--- src/rtl/sha_nonce_scheduler_pkg.sv ---
// Shared widths and FSM state encodings for the SHA nonce scheduler.
package sha_nonce_scheduler_pkg;

    localparam int NONCE_W = 32;
    localparam int HDR_W   = 512;
    localparam int HASH_W  = 256;

    localparam logic [2:0] ST_IDLE   = 3'd0;
    localparam logic [2:0] ST_ISSUE  = 3'd1;
    localparam logic [2:0] ST_WAIT   = 3'd2;
    localparam logic [2:0] ST_CHECK  = 3'd3;
    localparam logic [2:0] ST_REPORT = 3'd4;
    localparam logic [2:0] ST_DONE   = 3'd5;

endpackage

--- src/rtl/sha_target_cmp.sv ---
// Registered 256-bit unsigned hash < target compare; result is ready one cycle after en.
module sha_target_cmp
    import sha_nonce_scheduler_pkg::*;
(
    input  logic              clk,
    input  logic              en,
    input  logic [HASH_W-1:0] hash,
    input  logic [HASH_W-1:0] target,
    output logic              lt_p1
);

    // stage p0 -> p1: compare registered alongside the captured hash
    always_ff @(posedge clk) begin
        if (en) begin
            lt_p1 <= (hash < target);
        end
    end

endmodule

--- src/rtl/sha_nonce_scheduler.sv ---
// Job latch, nonce sweep and hit reporting around the SHA miner core.
// Define SHA_SCHED_TIMEOUT_EN to re-issue a nonce when the miner stays silent for TIMEOUT_CYCLES.
module sha_nonce_scheduler
    import sha_nonce_scheduler_pkg::*;
#(
    parameter int NONCE_LSB      = 384,
    parameter int TIMEOUT_CYCLES = 1024
) (
    input  logic               clk,
    input  logic               rst,
    input  logic               hdr_valid,
    output logic               hdr_ready,
    input  logic [HDR_W-1:0]   hdr_in,
    input  logic [NONCE_W-1:0] nonce_start,
    input  logic [NONCE_W-1:0] nonce_end,
    input  logic [HASH_W-1:0]  target,
    input  logic               abort,
    output logic               miner_valid,
    output logic [HDR_W-1:0]   miner_header,
    input  logic               miner_done,
    input  logic [HASH_W-1:0]  miner_hash,
    output logic               found_valid,
    input  logic               found_ready,
    output logic [NONCE_W-1:0] found_nonce,
    output logic [HASH_W-1:0]  found_hash,
    output logic               busy,
    output logic               done_pulse,
    output logic               timeout_err
);

    logic [2:0]         state;
    logic [NONCE_W-1:0] cur_nonce;
    logic [NONCE_W-1:0] nxt_nonce;
    logic [NONCE_W-1:0] end_nonce;
    logic [HASH_W-1:0]  target_q;
    logic [HASH_W-1:0]  hash_p1;
    logic [HDR_W-1:0]   hdr_job;
    logic               hit_p1;
    logic               cmp_en;
    logic               accept;
    logic               wait_expired;

    assign hdr_ready   = (state == ST_IDLE) && !abort;
    assign accept      = hdr_valid && hdr_ready;
    assign miner_valid = (state == ST_ISSUE);
    assign found_valid = (state == ST_REPORT);
    assign busy        = (state != ST_IDLE);
    assign done_pulse  = (state == ST_DONE);
    assign cmp_en      = (state == ST_WAIT) && miner_done && !abort;
    assign nxt_nonce   = cur_nonce + NONCE_W'(1);

    always_comb begin
        hdr_job = hdr_in;
        hdr_job[NONCE_LSB +: NONCE_W] = nonce_start;
    end

    sha_target_cmp u_cmp (
        .clk    (clk),
        .en     (cmp_en),
        .hash   (miner_hash),
        .target (target_q),
        .lt_p1  (hit_p1)
    );

    // stage p0 -> p1: job parameters and the hash under test
    always_ff @(posedge clk) begin
        if (accept) begin
            end_nonce <= nonce_end;
            target_q  <= target;
        end
        if (cmp_en) begin
            hash_p1 <= miner_hash;
        end
    end

    always_ff @(posedge clk) begin
        if (rst) begin
            state        <= ST_IDLE;
            cur_nonce    <= '0;
            miner_header <= '0;
            found_nonce  <= '0;
            found_hash   <= '0;
        end else if (abort) begin
            state <= ST_IDLE;
        end else begin
            case (state)
                ST_IDLE: begin
                    if (accept) begin
                        cur_nonce    <= nonce_start;
                        miner_header <= hdr_job;
                        state        <= ST_ISSUE;
                    end
                end
                ST_ISSUE: state <= ST_WAIT;
                ST_WAIT: begin
                    if (miner_done) begin
                        state <= ST_CHECK;
                    end else if (wait_expired) begin
                        state <= ST_ISSUE;
                    end
                end
                ST_CHECK, ST_REPORT: begin
                    if (state == ST_CHECK && hit_p1) begin
                        found_nonce <= cur_nonce;
                        found_hash  <= hash_p1;
                        state       <= ST_REPORT;
                    end else if (state == ST_CHECK || found_ready) begin
                        // nonce_end is inclusive, so test before incrementing
                        if (cur_nonce == end_nonce) begin
                            state <= ST_DONE;
                        end else begin
                            cur_nonce <= nxt_nonce;
                            miner_header[NONCE_LSB +: NONCE_W] <= nxt_nonce;
                            state <= ST_ISSUE;
                        end
                    end
                end
                ST_DONE: state <= ST_IDLE;
                default: state <= ST_IDLE;
            endcase
        end
    end

`ifdef SHA_SCHED_TIMEOUT_EN
    localparam int CNT_W = $clog2(TIMEOUT_CYCLES + 1);
    logic [CNT_W-1:0] wait_cnt;

    assign wait_expired = (wait_cnt == CNT_W'(TIMEOUT_CYCLES - 1));

    always_ff @(posedge clk) begin
        if (rst) begin
            wait_cnt    <= '0;
            timeout_err <= 1'b0;
        end else begin
            timeout_err <= (state == ST_WAIT) && !abort && !miner_done && wait_expired;
            if (state == ST_WAIT) begin
                wait_cnt <= wait_cnt + CNT_W'(1);
            end else begin
                wait_cnt <= '0;
            end
        end
    end
`else
    assign wait_expired = 1'b0;
    assign timeout_err  = 1'b0;
`endif

endmodule

--- config.mk ---
export PLATFORM = ihp-sg13g2
export DESIGN_NAME = sha_nonce_scheduler
export DESIGN_NICKNAME = d
export VERILOG_FILES = /design/src/rtl/sha_nonce_scheduler_pkg.sv /design/src/rtl/sha_target_cmp.sv /design/src/rtl/sha_nonce_scheduler.sv
export SDC_FILE = /design/constraint.sdc
export NUM_CORES = 2
export LEC_CHECK = 0
export ABC_AREA = 0
export BUFFER_PORTS_ARGS = -buffer_cell sg13g2_buf_2
export CAP_MARGIN = 30
export CORE_AREA = 24 24 623 626
export DETAILED_ROUTE_END_ITERATION = 10
export DIE_AREA = 0 0 647 650
export PLACE_DENSITY = 0.54
export SYNTH_ARGS = -nofsm -noshare
export SYNTH_HDL_FRONTEND = slang
export SYNTH_SLANG_ARGS = --single-unit
--- constraint.sdc ---
create_clock -name clk -period 4.2 [get_ports clk]
set_input_delay 0.42 -clock clk [delete_from_list [all_inputs] [get_ports clk]]
set_output_delay 0.42 -clock clk [all_outputs]
set_load 0.01 [all_outputs]
==> reports/metrics.cfg <==
[critical_path]
worstPathMaxFanout = 3
cp_slowest_cell = nor4_1
reg2reg_from = cur_nonce[1]
crit_type = input port to flip-flop
critPathTopFamily = simple AND/OR/NAND/NOR gates
worst_setup_path_end_kind = flip-flop
critPathBufInv = 2
cp.required_ps = 4530
arrival_ps = 3080
cp-start-kind = input port
r2r_setup_slack_ps = 1520
slowest_delay_ps = 630
crit_chain = dlygate4sd3_1 -> buf_2 -> xor2_1 -> nor4_1 -> nand4_1 -> nor4_1 -> o21ai_1 -> nand4_1 -> a221oi_1 -> a22oi_1 -> o21ai_1
r2r_cells = 9
r2r-end = miner_header[411]

[routing]
drtAntennaViolNets = 0
avgRoutedWirePerCell_microns = 41.0
drt_pass1_iterations = 6
vias = 60800
viasPerCell = 5.64
drtIter0Drc = 4710
wl_microns = 442000
drc_errors = 0

[clocking]
cts_tree = built
numCtsBuffers = 222
cts-resized-gates = 0
clockRootBuffer = buf_16
clk_latency_ps = 510
cts.clk_slew.worst_paths_ps = 30
cts_setup_buffers = 0
cts.sinks = 1380
cts_buffer_depth = 4
htreeDepth = 5

[run_status]
violations = max-fanout violations
status = complete, but fails checks

[synthesis]
yosysTopAreaCellShare_pct = 59.9
synth_xor_area_share_pct = 2.17
synth_cells = 6215
synth_largest_area_cell = dfrbpq_1
synthTopCellsByArea = dfrbpq_1 (60%), nand2_1 (11%), mux2_1 (7.1%), a21oi_1 (6.9%), buf_1 (2.7%)
synth.distinct_cells = 33
yosysSeqAreaShare_pct = 59.9
synthMuxAreaShare_pct = 7.09
yosysMostFrequentCell = nand2_1
synth_seq_cells = 1380
synth_commonest_cells = nand2_1 (1711), dfrbpq_1 (1380), a21oi_1 (859)
synth_comb_area_leader = simple AND/OR/NAND/NOR gates
synth_ff_type = dfrbpq_1
syn_area_sq_um = 113000
avgSynthCellArea_sq_um = 18.2
synth-compound-area-share_pct = 10.1
synth_warnings = 1
yosys.area_share.simple_pct = 16.5

[worst_hold_path]
min_to = state[2]
whs_path_depth = 4
min_path_type = input port to flip-flop
hp-start = found_ready

[layout]
final_cells = 10800
synthToLayoutAreaGrowth_pct = 48.4
final_core_util_pct = 46.8
drive_gt1_share_pct = 19.7
nets = 11900

[timing]
slew_headroom_pct = 69.1
maxSlewViolCount = 0
whs_ps = 209
fin_skew_ps = 60.2
setup_viol = 0
fmax_mhz = 364
setup_tns_ps = 0
tightestPinTransition_ps = 774
hold_violations = 0
drv_fanout = 2
finalCriticalPeriod_ps = 2750
rsz0062_at_grt = no
period_share_pct = 65.5

[placed_design]
placed_cells = 9506
portBuffers = 1866
gp_congestion = 0.731
place_hpwl_microns = 371000

[floorplanning]
die_area_sq_um = 421000
coreArea_sq_um = 357000
nWellTaps = 0
die_w_microns = 647
die_y_microns = 650
rows = 158
initial_utilization_pct = 31.6
top_level_ports = 1900

[power_and_ir_drop]
powerDensity_nw_per_um2 = 212
p_leak_nw = 13100
ir_drop_uv = 14000

[job]
maxCapViolCount = 0

[global_routing]
grt_pass1_vias = 59100
overflow = 0
grt_use_total_pct = 12.7
grt_pass1_wl_microns = 571000
grt_max_degree = 17
antenna_found_initial = 47

==> sequential cells by signal, summed over array words and instances (netlist names) <==
| signal | flops |
|---|---|
| miner_header | 512 |
| target_q | 256 |
| cur_nonce | 32 |
| found_nonce | 32 |
| state | 3 |
| hash_p1 | 256 |
| u_cmp.lt_p1 | 1 |
| end_nonce | 32 |
| found_hash | 256 |
==> per-stage QoR <==
stage | total power, mW | cell area [sq um] | setup slack (ps)
finish | 35.6 | 167000 | 1450
global route | 36.5 | 167000 | 1280
CTS | 35.3 | 161000 | 1480
detailed placement | 22.5 | 140000 | 1310
global placement | 22.4 | 140000 | 1360
floorplan | 21.2 | 123000 | 2340
==> power breakdown <==
| group | total, mW | switching [mW] | internal [mW] |
|---|---|---|---|
| clock | 12.5 | 4.30 | 8.15 |
| combinational | 3.46 | 1.67 | 1.79 |
| sequential | 19.7 | 0.501 | 19.2 |
| total | 35.6 | 6.47 | 29.1 |
==> worst max path at each step <==
stage	slack (ps)	end	cells past startpoint	start
2_1_floorplan	2340	u_cmp.lt_p1	11	miner_hash[158]
4_1_cts	1480	miner_header[257]	12	state[1]
5_1_grt	1280	cur_nonce[27]	9	cur_nonce[1]
6_report	1450	u_cmp.lt_p1	11	miner_hash[250]
3_3_place_gp	1360	u_cmp.lt_p1	10	miner_hash[251]
3_5_place_dp	1310	u_cmp.lt_p1	10	miner_hash[251]
==> layer usage <==
metal   up-vias  global-route usage (%)  routed length (microns)
Metal1    29500                       -                        -
Metal4      126                    1.32                    25700
Metal2    28700                    28.3                   209000
Metal3     2428                    21.8                   206000
Metal5        -                 0.00959                     1030
==> worst reg2reg max path: cells and delay by family, from the launching register on <==
kind / cells / stage delay [ps]
AND/OR/NAND/NOR: 7 / 1940
flip-flops: 1 / 300
XOR/XNOR: 1 / 110
AO/OA/AOI/OAI: 1 / 210
==> cells by family (layout without fill, tap and decap cells) <==
family	Yosys count	in the layout
simple gates	2360	2360
flops	1380	1380
compound gates	1212	1212
buf+inv	651	3827
mux	441	441
xor+xnor	169	169
other cells	2	1396
==> layout by cell type (no fill, tap or decap), types with 41 or more instances in the layout <==
master,count
nand2b_1,179
o21ai_1,244
nand2_1,1711
nor3_1,48
nor4_1,41
a21oi_1,859
nor2b_1,147
dlygate4sd3_1,1026
nor2_1,63
mux2_1,441
xor2_1,99
buf_16,235
inv_1,163
dfrbpq_1,1380
buf_1,524
tiehi,1380
xnor2_1,70
a221oi_1,63
buf_2,1876
nand4_1,50
==> cell type report <==
class,instances,area (sq um)
clock buffers,235,10700
clock inverters,3,18.1
multi-input cells,4182,40500
repair buffers,3428,37600
flip-flops and latches,1380,67600
diodes,15,81.6
inverters,161,876
fillers,20500,190000
tie cells,1381,10000
==> timing repair <==
| item | CTS | global route |
|---|---|---|
| hold buffers | 663 | 363 |
| endpoints found under the hold margin | 663 | 373 |
| setup endpoints to repair | 0 | 0 |
(Power assumes the default switching activity.)
